[src/rtl/ingress_stream_arbiter.sv]
// Packet-granular round-robin arbiter feeding the header-parser AXI-Stream input.
// Holds a grant until tlast is accepted; keeps per-port packet counts and a sticky stall flag.

package hdu_pkg;
  parameter int DATA_WIDTH = 64;
endpackage

module ingress_stream_arbiter #(
  parameter int NUM_PORTS   = 4,
  parameter int DATA_WIDTH  = hdu_pkg::DATA_WIDTH,
  parameter int CNT_WIDTH   = 16,
  parameter int STALL_LIMIT = 256
) (
  input  logic                            clk,
  input  logic                            rst,
  input  logic [NUM_PORTS*DATA_WIDTH-1:0] s_axis_tdata,
  input  logic [NUM_PORTS-1:0]            s_axis_tlast,
  input  logic [NUM_PORTS-1:0]            s_axis_tvalid,
  output logic [NUM_PORTS-1:0]            s_axis_tready,
  output logic [DATA_WIDTH-1:0]           m_axis_tdata,
  output logic                            m_axis_tlast,
  output logic                            m_axis_tvalid,
  input  logic                            m_axis_tready,
  output logic [$clog2(NUM_PORTS)-1:0]    grant_port,
  output logic                            busy,
  output logic [NUM_PORTS*CNT_WIDTH-1:0]  pkt_count,
  output logic                            stall_err,
  input  logic                            clr_stats
);

  localparam int GW  = $clog2(NUM_PORTS);
  localparam int SCW = $clog2(STALL_LIMIT + 1);
  localparam logic [GW:0]    NP        = (GW+1)'(NUM_PORTS);
  localparam logic [SCW-1:0] STALL_MAX = SCW'(STALL_LIMIT);

  typedef enum logic {IDLE, LOCKED} state_t;

  state_t         state_q, state_d;
  logic [GW-1:0]  last_grant_q, last_grant_d;
  logic [GW-1:0]  grant_port_q, grant_port_d;
  logic           busy_q, busy_d;
  logic [SCW-1:0] stall_cnt_q, stall_cnt_d;
  logic           stall_err_q, stall_err_d;

  logic [GW-1:0]  sel_port;
  logic           sel_valid;
  logic [GW:0]    idx;
  logic           gnt_valid;
  logic           gnt_last;
  logic           accept;
  logic           accept_last;

  assign gnt_valid   = s_axis_tvalid[grant_port_q];
  assign gnt_last    = s_axis_tlast[grant_port_q];
  assign accept      = (state_q == LOCKED) && !rst && gnt_valid && m_axis_tready;
  assign accept_last = accept && gnt_last;

  // Descending scan so the port closest after last_grant overwrites the others.
  always_comb begin
    sel_port  = '0;
    sel_valid = 1'b0;
    idx       = '0;
    for (int i = NUM_PORTS; i >= 1; i--) begin
      idx = {1'b0, last_grant_q} + (GW+1)'(i);
      if (idx >= NP) begin
        idx = idx - NP;
      end
      if (s_axis_tvalid[idx[GW-1:0]]) begin
        sel_port  = idx[GW-1:0];
        sel_valid = 1'b1;
      end
    end
  end

  always_ff @(posedge clk) begin
    if (rst) begin
      state_q      <= IDLE;
      last_grant_q <= GW'(NUM_PORTS - 1);
      grant_port_q <= '0;
      busy_q       <= 1'b0;
      stall_cnt_q  <= '0;
      stall_err_q  <= 1'b0;
    end else begin
      state_q      <= state_d;
      last_grant_q <= last_grant_d;
      grant_port_q <= grant_port_d;
      busy_q       <= busy_d;
      stall_cnt_q  <= stall_cnt_d;
      stall_err_q  <= stall_err_d;
    end
  end

  always_comb begin
    state_d      = state_q;
    last_grant_d = last_grant_q;
    grant_port_d = grant_port_q;
    busy_d       = busy_q;
    stall_cnt_d  = stall_cnt_q;
    stall_err_d  = stall_err_q;
    case (state_q)
      IDLE: begin
        stall_cnt_d = '0;
        if (sel_valid) begin
          grant_port_d = sel_port;
          busy_d       = 1'b1;
          state_d      = LOCKED;
        end
      end
      LOCKED: begin
        if (accept) begin
          stall_cnt_d = '0;
        end else if (!gnt_valid && stall_cnt_q != STALL_MAX) begin
          stall_cnt_d = stall_cnt_q + 1'b1;
        end
        if (accept_last) begin
          last_grant_d = grant_port_q;
          busy_d       = 1'b0;
          state_d      = IDLE;
        end
      end
      default: state_d = IDLE;
    endcase
    // Flag sets on the transition into saturation, so a clear is not undone by a lingering stall.
    if (stall_cnt_d == STALL_MAX && stall_cnt_q != STALL_MAX) begin
      stall_err_d = 1'b1;
    end
    if (clr_stats) begin
      stall_err_d = 1'b0;
    end
  end

  always_comb begin
    m_axis_tdata  = s_axis_tdata[grant_port_q*DATA_WIDTH +: DATA_WIDTH];
    m_axis_tlast  = gnt_last;
    m_axis_tvalid = 1'b0;
    s_axis_tready = '0;
    if (state_q == LOCKED && !rst) begin
      m_axis_tvalid               = gnt_valid;
      s_axis_tready[grant_port_q] = m_axis_tready;
    end
  end

  assign grant_port = grant_port_q;
  assign busy       = busy_q;
  assign stall_err  = stall_err_q;

  genvar gi;
  generate
    for (gi = 0; gi < NUM_PORTS; gi++) begin : g_cnt
      logic [CNT_WIDTH-1:0] cnt_q, cnt_d;

      always_comb begin
        cnt_d = cnt_q;
        if (clr_stats) begin
          cnt_d = '0;
        end else if (accept_last && grant_port_q == GW'(gi)) begin
          cnt_d = cnt_q + 1'b1;
        end
      end

      always_ff @(posedge clk) begin
        if (rst) begin
          cnt_q <= '0;
        end else begin
          cnt_q <= cnt_d;
        end
      end

      assign pkt_count[gi*CNT_WIDTH +: CNT_WIDTH] = cnt_q;
    end
  endgenerate

endmodule

[config.mk]
export PLATFORM = ihp-sg13g2
export DESIGN_NAME = ingress_stream_arbiter
export DESIGN_NICKNAME = d
export VERILOG_FILES = /design/src/rtl/ingress_stream_arbiter.sv
export SDC_FILE = /design/constraint.sdc
export NUM_CORES = 1
export LEC_CHECK = 0
export ABC_AREA = 1
export CAP_MARGIN = 20
export CORE_MARGIN = 20
export CORE_UTILIZATION = 69
export DETAILED_ROUTE_END_ITERATION = 16
export DONT_BUFFER_PORTS = 1
export PLACE_DENSITY = 0.95
export SKIP_LAST_GASP = 1
export SLEW_MARGIN = 25
export SYNTH_ARGS = -nofsm -noshare
export SYNTH_HDL_FRONTEND = slang
export SYNTH_SLANG_ARGS = --single-unit
[constraint.sdc]
create_clock -name clk -period 3.98 [get_ports clk]
set_clock_uncertainty 0.05 [all_clocks]
set_input_delay 0.796 -clock clk [delete_from_list [all_inputs] [get_ports clk]]
set_output_delay 0.796 -clock clk [all_outputs]
set_load 0.02 [all_outputs]
==> impl_metrics.toml, run 1 <==
[layout]
diodes = 0
layout-drive-gt1-share_pct = 5.83
final_common_cell = "a22oi_1"
instances_no_fill = 840
layout_common_cells = "131 x a22oi_1, 115 x nand2_1, 93 x nor2_1, 80 x dfrbpq_1, 80 x tiehi"
fin_nets = 1110
syn2layout_area_growth_pct = 10.6

[route]
metal2_length_um = 15500
dr_total_vias = 5957
routedWlPerCell_um = 40.1
ant_nets = 0
drtIter0Drc = 539
drt-total-wl_um = 33700
drc_errors = 0
first_pass_iters = 5
vias_per_cell = 7.09
route.metal3.wl_um = 14200
metal4_length_um = 3660

[floorplanning]
fp.coreArea_mm2 = 0.0133
ioPinCount = 406
rows = 30
start_util_pct = 72.1
taps = 0
die_h_um = 158
die_w_um = 158
dieArea_mm2 = 0.0250

[clock_network]
clk_pin_slew_ns = 0.04
cts_made_buffers = 17
clk_latency_ns = 0.33
ctsLongestPathBuffers = 2
cts.sink_count = 80
cts_tree = "built"
cts_root_buf = "buf_4"
postCtsSetupRepairBufs = 0
h-tree-depth = 4
holdBufCountCts = 0
post_cts_resized = 0

[global_route]
grt_antenna_before_repair = 0
grt_pass1_vias = 5229
grt_max_degree = 17
grt_pass1_wl_um = 45800
grt_overflow_total = 0
grtUsageTotal_pct = 17.4

[worst_setup_path]
critical_path_class = "reg -> out"
crit_fanout = 8
regToRegStartpoint = "grant_port[1]"
worst_setup_path_start_kind = "flip-flop"
slowest_delay_ns = 0.25
critical_path_depth = 9
critPathCapture = "m_axis_tdata[19]"
worst-path-buf-inv = 6
startpoint = "grant_port[0]"
cp.required_ns = 3.13
critical_path_arrival_ns = 2.07
reg2reg_to = "g_cnt[2].cnt_q[5]"
reg2reg_slack_ns = 1.56
endpoint_kind = "output port"
path_delay_family = "buffers and inverters"
reg2reg_depth = 14
crit_top_cell = "buf_1"
crit_chain = "buf_1 > inv_1 > nor2_1 > buf_1 > buf_1 > buf_1 > buf_1 > a22oi_1 > nand2_1"
crit_path_top_delay_cell = "buf_1"

[placed_design]
portBuffers = 0
placed_cells = 823
gp_congestion = 0.736
hpwl_um = 29700

[sta]
min_period_ns = 2.92
slew_violations = 0
timing.hold.ws_ns = 0.270
setup_violations = 0
finalCritPeriodShare_pct = 73.4
worst_pin_slew_ns = 0.490
fin_tns_setup_ns = 0
relSlewSlack_pct = 80.5
drv_fanout = 1
hold_violations = 0
fmax_mhz = 342
rsz0062_at_grt = "no"

[synth]
synth-seq-cells = 80
synthXorXnorAreaFrac_pct = 1.51
synth_top_area_share_pct = 40.8
netlist_top_cells_area = "dfrbpq_1 41%, a22oi_1 15%, nand2_1 8.7%, nor2_1 7.0%, nor3_1 6.4%"
muxShareOfSynthArea_pct = 0.189
syn_inst = 734
synth_area_mm2 = 0.00961
yosys.area_share.simple_pct = 32.1
yosys_warnings = 1
synth_comb_area_leader = "simple AND/OR/NAND/NOR gates"
synth.yosys.seq_area_share_pct = 40.8
synth-compound-area-share_pct = 17.9
synth_cell_types = 30
yosys.area.top_type = "dfrbpq_1"
synth.avg_cell_area_um2 = 13.1

[pwr]
ir_worst_vdd_v = 0.00264
power.total_uw = 1880
power.leakage_uw = 0.219
p_per_area_mw_per_mm2 = 177

[worst_hold_path]
worstHoldPathType = "reg -> reg"

[run_status]
status = "finished with violations"
violations = "fanout limit"

[job]
drv_cap = 0
-- state kept, by name, indices dropped and copies added, names as in the netlist --
name,flops
g_cnt.cnt_q,64
stall_err,1
stall_cnt_q,9
last_grant_q,2
state_q,1
busy,1
grant_port,2
-- cells in the mapped netlist --
cell	count
xor2_1	4
inv_2	3
nor2_2	12
a22oi_1	131
and2_1	8
nor2b_1	12
nand2_2	7
nand2b_2	1
a21oi_1	23
tiehi	1
buf_1	37
nor3_1	68
dfrbpq_1	80
nand2b_1	4
nand3_1	21
nor2_1	93
buf_4	3
mux2_1	1
nor4_2	2
nand2_1	115
o21ai_1	10
nor3_2	4
nor4_1	3
or2_1	1
inv_1	69
nor2b_2	3
xnor2_1	6
nand4_1	7
nand3b_1	1
and3_1	4
-- metrics by stage --
stage          cell area (um^2)  setup WS (ns)  util, %
5_1_grt                   10600          0.909     79.7
4_1_cts                   10600           1.11     79.7
3_5_place_dp              10200           1.47     76.7
3_3_place_gp              10200           1.59     76.7
6_report                  10600           1.06     79.7
2_1_floorplan             10200           1.82        -
-- cells by family (layout without fill, tap and decap cells) --
group                     count (synthesis)  in the layout
AOI/OAI and AO/OA                       164            164
xor gates and xnor gates                 10             10
buffers and inverters                   112            139
DFF                                      80             80
muxes                                     1              1
other                                     1             80
and+or+nand+nor                         366            366
-- worst min-delay path by stage --
stage               slack, ns  depth (start not counted)    start       to
floorplan                0.24                          2  state_q  state_q
global placement         0.26                          2  state_q  state_q
detailed placement       0.26                          2  state_q  state_q
CTS                      0.27                          2  state_q  state_q
global route             0.30                          2  state_q  state_q
finish                   0.27                          2  state_q  state_q
-- worst reg2reg max path, stage by stage (launching register included) --
cell      delay (ns)
dfrbpq_1        0.19
buf_1           0.22
inv_1           0.09
nor2_1          0.19
buf_1           0.23
a22oi_1         0.11
nand2_1         0.17
nand2_2         0.18
nor2_2          0.20
inv_2           0.10
nor2b_2         0.08
nand3_1         0.15
nor3_2          0.15
nor2_1          0.07
nor3_1          0.11
-- power by group --
group / internal (uW) / total (uW) / switching, uW
sequential: 1090 / 1090 / 3.29
clock: 302 / 508 / 205
combinational: 67.1 / 284 / 216
-- routing by layer --
layer,global-route usage (%),part of all wire (%)
Metal4,4.15,11
Metal2,43.1,46
Metal5,0.495,1.1
Metal3,24.5,42
-- cell type report --
class	instances	area, um^2
clock buffer	17	392
fill	566	2710
inverter	72	397
multi-input combinational	541	4970
sequential	80	3920
tie	80	581
timing repair buffer	50	363
No activity file was read; power rests on OpenSTA's default activity.
==> run 2: changes to the inputs <==
--- a/config.mk
+++ b/config.mk
@@ -8,10 +8,10 @@
 export ABC_AREA = 1
 export CAP_MARGIN = 20
 export CORE_MARGIN = 20
-export CORE_UTILIZATION = 69
+export CORE_UTILIZATION = 64
 export DETAILED_ROUTE_END_ITERATION = 16
 export DONT_BUFFER_PORTS = 1
-export PLACE_DENSITY = 0.95
+export PLACE_DENSITY = 0.9
 export SKIP_LAST_GASP = 1
 export SLEW_MARGIN = 25
 export SYNTH_ARGS = -nofsm -noshare
==> constraint.sdc (replaced) <==
create_clock -name clk -period 2.74 [get_ports clk]
set_clock_uncertainty 0.05 [all_clocks]
set_input_delay 0.548 -clock clk [delete_from_list [all_inputs] [get_ports clk]]
set_output_delay 0.548 -clock clk [all_outputs]
set_load 0.02 [all_outputs]
==> run 2 against run 1 <==
Effect of this change: the flow still finishes with violations (fanout limit); final area increased by 0.32%; total power up 45%; wire length is 1.1% lower; critical path depth is the same; register-to-register slack lost 0.94 ns; first-iteration DRC count shrank 22%; critical path type unchanged; largest cell class unchanged.
==> impl_metrics.toml, run 2 (same netlist as run 1, synthesis figures left out) <==
[sta]
setup_violations = 0
fin_tns_setup_ns = 0
drv_fanout = 1
timing.hold.ws_ns = 0.220
min_period_ns = 2.57
slew_violations = 0
relSlewSlack_pct = 85.2
hold_violations = 0
rsz0062_at_grt = "no"
worst_pin_slew_ns = 0.372
finalCritPeriodShare_pct = 93.9
fmax_mhz = 389

[clock_network]
clk_latency_ns = 0.33
h-tree-depth = 4
cts_made_buffers = 17
cts.sink_count = 80
clk_pin_slew_ns = 0.03
cts_tree = "built"
holdBufCountCts = 0
postCtsSetupRepairBufs = 0
cts_root_buf = "buf_4"
ctsLongestPathBuffers = 2

[global_route]
grt_antenna_before_repair = 1
grt_overflow_total = 0
grt_max_degree = 17
grt_pass1_vias = 5343
grt_pass1_wl_um = 46000
grtUsageTotal_pct = 16.4

[layout]
syn2layout_area_growth_pct = 10.9
final_common_cell = "a22oi_1"
diodes = 0
num-fill-cells = 666
largest_register = "g_cnt.cnt_q"
layout_common_cells = "131 x a22oi_1, 114 x nand2_1, 92 x nor2_1, 80 x dfrbpq_1, 80 x tiehi"
largestRegisters = "g_cnt.cnt_q: 64 flops, stall_cnt_q: 9 flops"
fin_nets = 1112
largest_reg_flops = 64
layout-drive-gt1-share_pct = 6.53

[worst_setup_path]
endpoint_kind = "output port"
crit_top_cell = "buf_1"
crit_chain = "nand2_2 > inv_1 > buf_1 > buf_4 > buf_1 > buf_1 > buf_1 > a22oi_1 > nand2_1"
worst-path-buf-inv = 6
reg2reg_depth = 12
regToRegStartpoint = "grant_port[1]"
crit_fanout = 8
reg2reg_slack_ns = 0.62
crit_path_top_delay_cell = "dfrbpq_1"
cp.required_ns = 2.14
worst_setup_path_start_kind = "flip-flop"
reg2reg_to = "g_cnt[3].cnt_q[15]"
slowest_delay_ns = 0.27
critical_path_class = "reg -> out"
critical_path_arrival_ns = 1.98
path_delay_family = "buffers and inverters"

[worst_hold_path]
whs_path_depth = 1
hold_start = "rst"
worstHoldEndpoint = "stall_cnt_q[0]"
worstHoldPathType = "in -> reg"

[floorplanning]
start_util_pct = 67.3
fp.coreArea_mm2 = 0.0143
rows = 31
ioPinCount = 406
die_h_um = 163
die_w_um = 163
dieArea_mm2 = 0.0264
taps = 0

[pwr]
p_per_area_mw_per_mm2 = 257
power.leakage_uw = 0.273
ir_worst_vdd_v = 0.00288

[job]
drv_cap = 0

[route]
ant_nets = 0
routedWlPerCell_um = 39.6
first_pass_iters = 4
drtIter0Drc = 419
drt-total-wl_um = 33300
vias_per_cell = 7.08
dr_total_vias = 5959
drc_errors = 0

[placed_design]
hpwl_um = 29700
portBuffers = 0
gp_congestion = 0.893

[run_status]
status = "finished with violations"
violations = "fanout limit"
==> run 2: power breakdown <==
part | switching, uW | internal (uW)
Sequential | 6.85 | 1580
Combinational | 316 | 100
Clock | 290 | 439
Total | 613 | 2120
==> run 2: metrics by stage <==
step                      setup slack [ns]  total power [uW]  std cells  utilization, %  instance area, um^2
final                                0.167              2740        842            74.6                10700
after global routing               0.00880              2810        842            74.6                10700
after CTS                            0.118              2740        842            74.5                10700
after detailed placement             0.489              2010        825            71.8                10300
after global placement               0.565              2000        825            71.8                10300
after floorplan                      0.828              1920        813               -                10200
==> run 2: how the worst max path moves through the flow <==
stage	start	endpoint	slack, ns	cells past startpoint
floorplan	rst	g_cnt[2].cnt_q[15]	0.83	14
global placement	grant_port[0]	m_axis_tdata[13]	0.57	9
detailed placement	grant_port[0]	m_axis_tdata[17]	0.49	9
CTS	grant_port[0]	m_axis_tdata[17]	0.12	9
global route	grant_port[0]	m_axis_tdata[17]	0.009	9
finish	grant_port[0]	m_axis_tdata[13]	0.17	9
==> run 2: worst register-to-register path, delay by kind of cell, from the launching register on <==
kind / cells / stage delay, ns
flops: 1 / 0.23
simple gates: 8 / 1.17
compound gates: 1 / 0.09
xor+xnor: 1 / 0.14
buf+inv: 2 / 0.33
==> run 2: layout make-up <==
| class | instances | area [um^2] | area share, % |
|---|---|---|---|
| multi-input cells | 541 | 4980 | 46.7 |
| flip-flops and latches | 80 | 3920 | 36.8 |
| inverters | 72 | 397 | 3.73 |
| repair buffers | 52 | 390 | 3.66 |
| tie cells | 80 | 581 | 5.45 |
| clock buffers | 17 | 392 | 3.68 |
==> run 2: what timing repair did <==
action,CTS,global route
gates resized for setup,0,3
endpoints found under the setup margin,0,8
hold endpoints to repair,0,0
==> run 2: per-layer routing <==
metal | wire length (um) | share of wire, % | GRT usage, %
Metal2 | 14500 | 43 | 39.1
Metal4 | 3490 | 10 | 3.03
Metal3 | 14800 | 44 | 24.7
Metal5 | 541 | 1.6 | 0.835
==> run 3: changes to the inputs <==
--- a/config.mk
+++ b/config.mk
@@ -8,12 +8,11 @@
 export ABC_AREA = 1
 export CAP_MARGIN = 20
 export CORE_MARGIN = 20
-export CORE_UTILIZATION = 64
+export CORE_UTILIZATION = 69
 export DETAILED_ROUTE_END_ITERATION = 16
 export DONT_BUFFER_PORTS = 1
-export PLACE_DENSITY = 0.9
+export PLACE_DENSITY = 0.95
 export SKIP_LAST_GASP = 1
-export SLEW_MARGIN = 25
 export SYNTH_ARGS = -nofsm -noshare
 export SYNTH_HDL_FRONTEND = slang
 export SYNTH_SLANG_ARGS = --single-unit
==> constraint.sdc (replaced) <==
create_clock -name clk -period 3.3 [get_ports clk]
set_clock_uncertainty 0.05 [all_clocks]
set_input_delay 0.66 -clock clk [delete_from_list [all_inputs] [get_ports clk]]
set_output_delay 0.66 -clock clk [all_outputs]
set_load 0.02 [all_outputs]
==> run 3 against run 2 <==
Effect of this change: the run still ends with fanout limit unresolved; wire length grew 2.0%; final area fell by 0.32%; first-iteration DRC count is 47% higher; global-route usage grew 1.2 points; setup slack better by 0.48 ns; worst hold slack improved by 0.050 ns; die area shrank 5.5%; largest power group unchanged.
==> impl_metrics.toml, run 3 (same netlist as run 1, synthesis figures left out) <==
[placed_design]
dp_slack_ns = 0.920
hpwl_um = 29800
portBuffers = 0
gp_congestion = 0.706
placed_cells = 823

[run_status]
status = "finished with violations"
violations = "fanout limit"

[pwr]
power.leakage_uw = 0.223
p_per_area_mw_per_mm2 = 214
intPower_uw = 1760
combPwrFrac_pct = 15.0
netSwitchingPower_uw = 512
seqPwrFrac_pct = 58.0
ir_worst_vdd_v = 0.00418
p_sw_share_pct = 22.5
clockPowerShare_pct = 27.0

[global_route]
grt_pass1_wl_um = 46300
grt_antenna_before_repair = 0
grt_pass1_vias = 5368
grtUsageTotal_pct = 17.6
grt_max_degree = 17
grt_overflow_total = 0

[route]
dr_total_vias = 6103
drt-total-wl_um = 34000
vias_per_cell = 7.27
metal2_length_um = 15300
first_pass_iters = 4
drtIter0Drc = 616
routedWlPerCell_um = 40.4
metal4_length_um = 3870
route.metal3.wl_um = 14300
drc_errors = 0
ant_nets = 0

[layout]
final_common_cell = "a22oi_1"
layout_common_cells = "131 x a22oi_1, 115 x nand2_1, 93 x nor2_1, 80 x dfrbpq_1, 80 x tiehi"
largestRegisters = "g_cnt.cnt_q: 64 flops, stall_cnt_q: 9 flops"
largest_register = "g_cnt.cnt_q"
diodes = 0
fin_nets = 1110
num-fill-cells = 544
layout-drive-gt1-share_pct = 5.83
syn2layout_area_growth_pct = 10.6
largest_reg_flops = 64
instances_no_fill = 840

[sta]
min_period_ns = 2.65
relSlewSlack_pct = 82.9
rsz0062_at_grt = "no"
fmax_mhz = 377
setup_violations = 0
slew_violations = 0
worst_pin_slew_ns = 0.428
fin_tns_setup_ns = 0
timing.hold.ws_ns = 0.270
hold_violations = 0
finalCritPeriodShare_pct = 80.4
drv_fanout = 1
fin_ws_ns = 0.647

[floorplanning]
dieArea_mm2 = 0.0250
ioPinCount = 406
rows = 30
die_h_um = 158
die_w_um = 158
start_util_pct = 72.1
fp.coreArea_mm2 = 0.0133
taps = 0

[worst_setup_path]
critical_path_class = "reg -> out"
path_delay_family = "buffers and inverters"
crit_top_cell = "buf_1"
critical_path_arrival_ns = 1.94
worst_setup_path_start_kind = "flip-flop"
reg2reg_depth = 14
cp.required_ns = 2.59
crit_fanout = 8
slowest_delay_ns = 0.22
crit_chain = "buf_1 > nor2_2 > buf_1 > buf_1 > buf_1 > buf_1 > a22oi_1 > nand2_1"
reg2reg_to = "g_cnt[2].cnt_q[15]"
endpoint_kind = "output port"
crit_path_top_delay_cell = "buf_1"
reg2reg_slack_ns = 0.89
worst-path-buf-inv = 5
startpoint = "grant_port[0]"
regToRegStartpoint = "grant_port[1]"

[clock_network]
cts_root_buf = "buf_4"
ctsLongestPathBuffers = 2
post_cts_resized = 0
cts_tree = "built"
clk_latency_ns = 0.33
cts_made_buffers = 17
postCtsSetupRepairBufs = 0
holdBufCountCts = 0
cts.sink_count = 80
h-tree-depth = 4
clk_pin_slew_ns = 0.03

[worst_hold_path]
whs_path_depth = 2
worstHoldEndpoint = "state_q"
worstHoldPathType = "reg -> reg"
hold_start = "state_q"

[job]
drv_cap = 0
[run 3: cell count changes in the layout (fill, tap and decap cells not counted), sizes merged]
| cell | before | now |
|---|---|---|
| buf | 69 | 67 |
[run 3: worst reg2reg max path: stages, from the launching register on]
cell      delay (ns)
dfrbpq_1        0.18
buf_1           0.21
inv_1           0.09
nor2_1          0.35
a22oi_1         0.16
nand2_1         0.17
nand2_2         0.18
nor2_2          0.20
nand2_2         0.11
nor3_2          0.14
nand2_2         0.10
nor2_2          0.11
nand2_2         0.07
xnor2_1         0.10
nor2_1          0.06
[run 3: power by group through the flow]
| stage | registers [uW] | clock network [uW] | logic (uW) |
|---|---|---|---|
| 6_report | 1320 | 613 | 342 |
| 5_1_grt | 1320 | 654 | 364 |
| 4_1_cts | 1320 | 620 | 333 |
| 3_5_place_dp | 1330 | 0 | 332 |
| 3_3_place_gp | 1330 | 0 | 320 |
| 2_1_floorplan | 1330 | 0 | 258 |
[run 3: worst max path at each step]
| stage | end | slack, ns | cells past startpoint |
|---|---|---|---|
| floorplan | g_cnt[2].cnt_q[15] | 1.28 | 14 |
| global placement | g_cnt[0].cnt_q[7] | 1.07 | 14 |
| detailed placement | g_cnt[3].cnt_q[15] | 0.92 | 12 |
| CTS | m_axis_tdata[48] | 0.68 | 8 |
| global route | m_axis_tdata[48] | 0.51 | 8 |
| finish | m_axis_tdata[48] | 0.65 | 8 |
[run 3: layout make-up]
cell class	instances	area, um^2	share of cell area (%)
tie	80	581	5.46
inverter	72	397	3.74
clock buffer	17	392	3.69
sequential	80	3920	36.9
timing repair buffer	50	363	3.42
multi-input combinational	541	4970	46.8
[run 3: metal layers]
| layer | vias up | GRT usage [%] | part of all wire [%] |
|---|---|---|---|
| Metal1 | 2746 | - | - |
| Metal2 | 2874 | 43.2 | 45 |
| Metal3 | 447 | 24.2 | 42 |
| Metal4 | 36 | 4.90 | 11 |
| Metal5 | - | 0.961 | 1.6 |
[run 3: metrics by stage]
step                      total power [uW]  utilization, %  area, um^2
after floorplan                       1590               -       10200
after global placement                1650            76.7       10200
after detailed placement              1660            76.7       10200
after CTS                             2270            79.7       10600
after global routing                  2340            79.7       10600
final                                 2270            79.7       10600
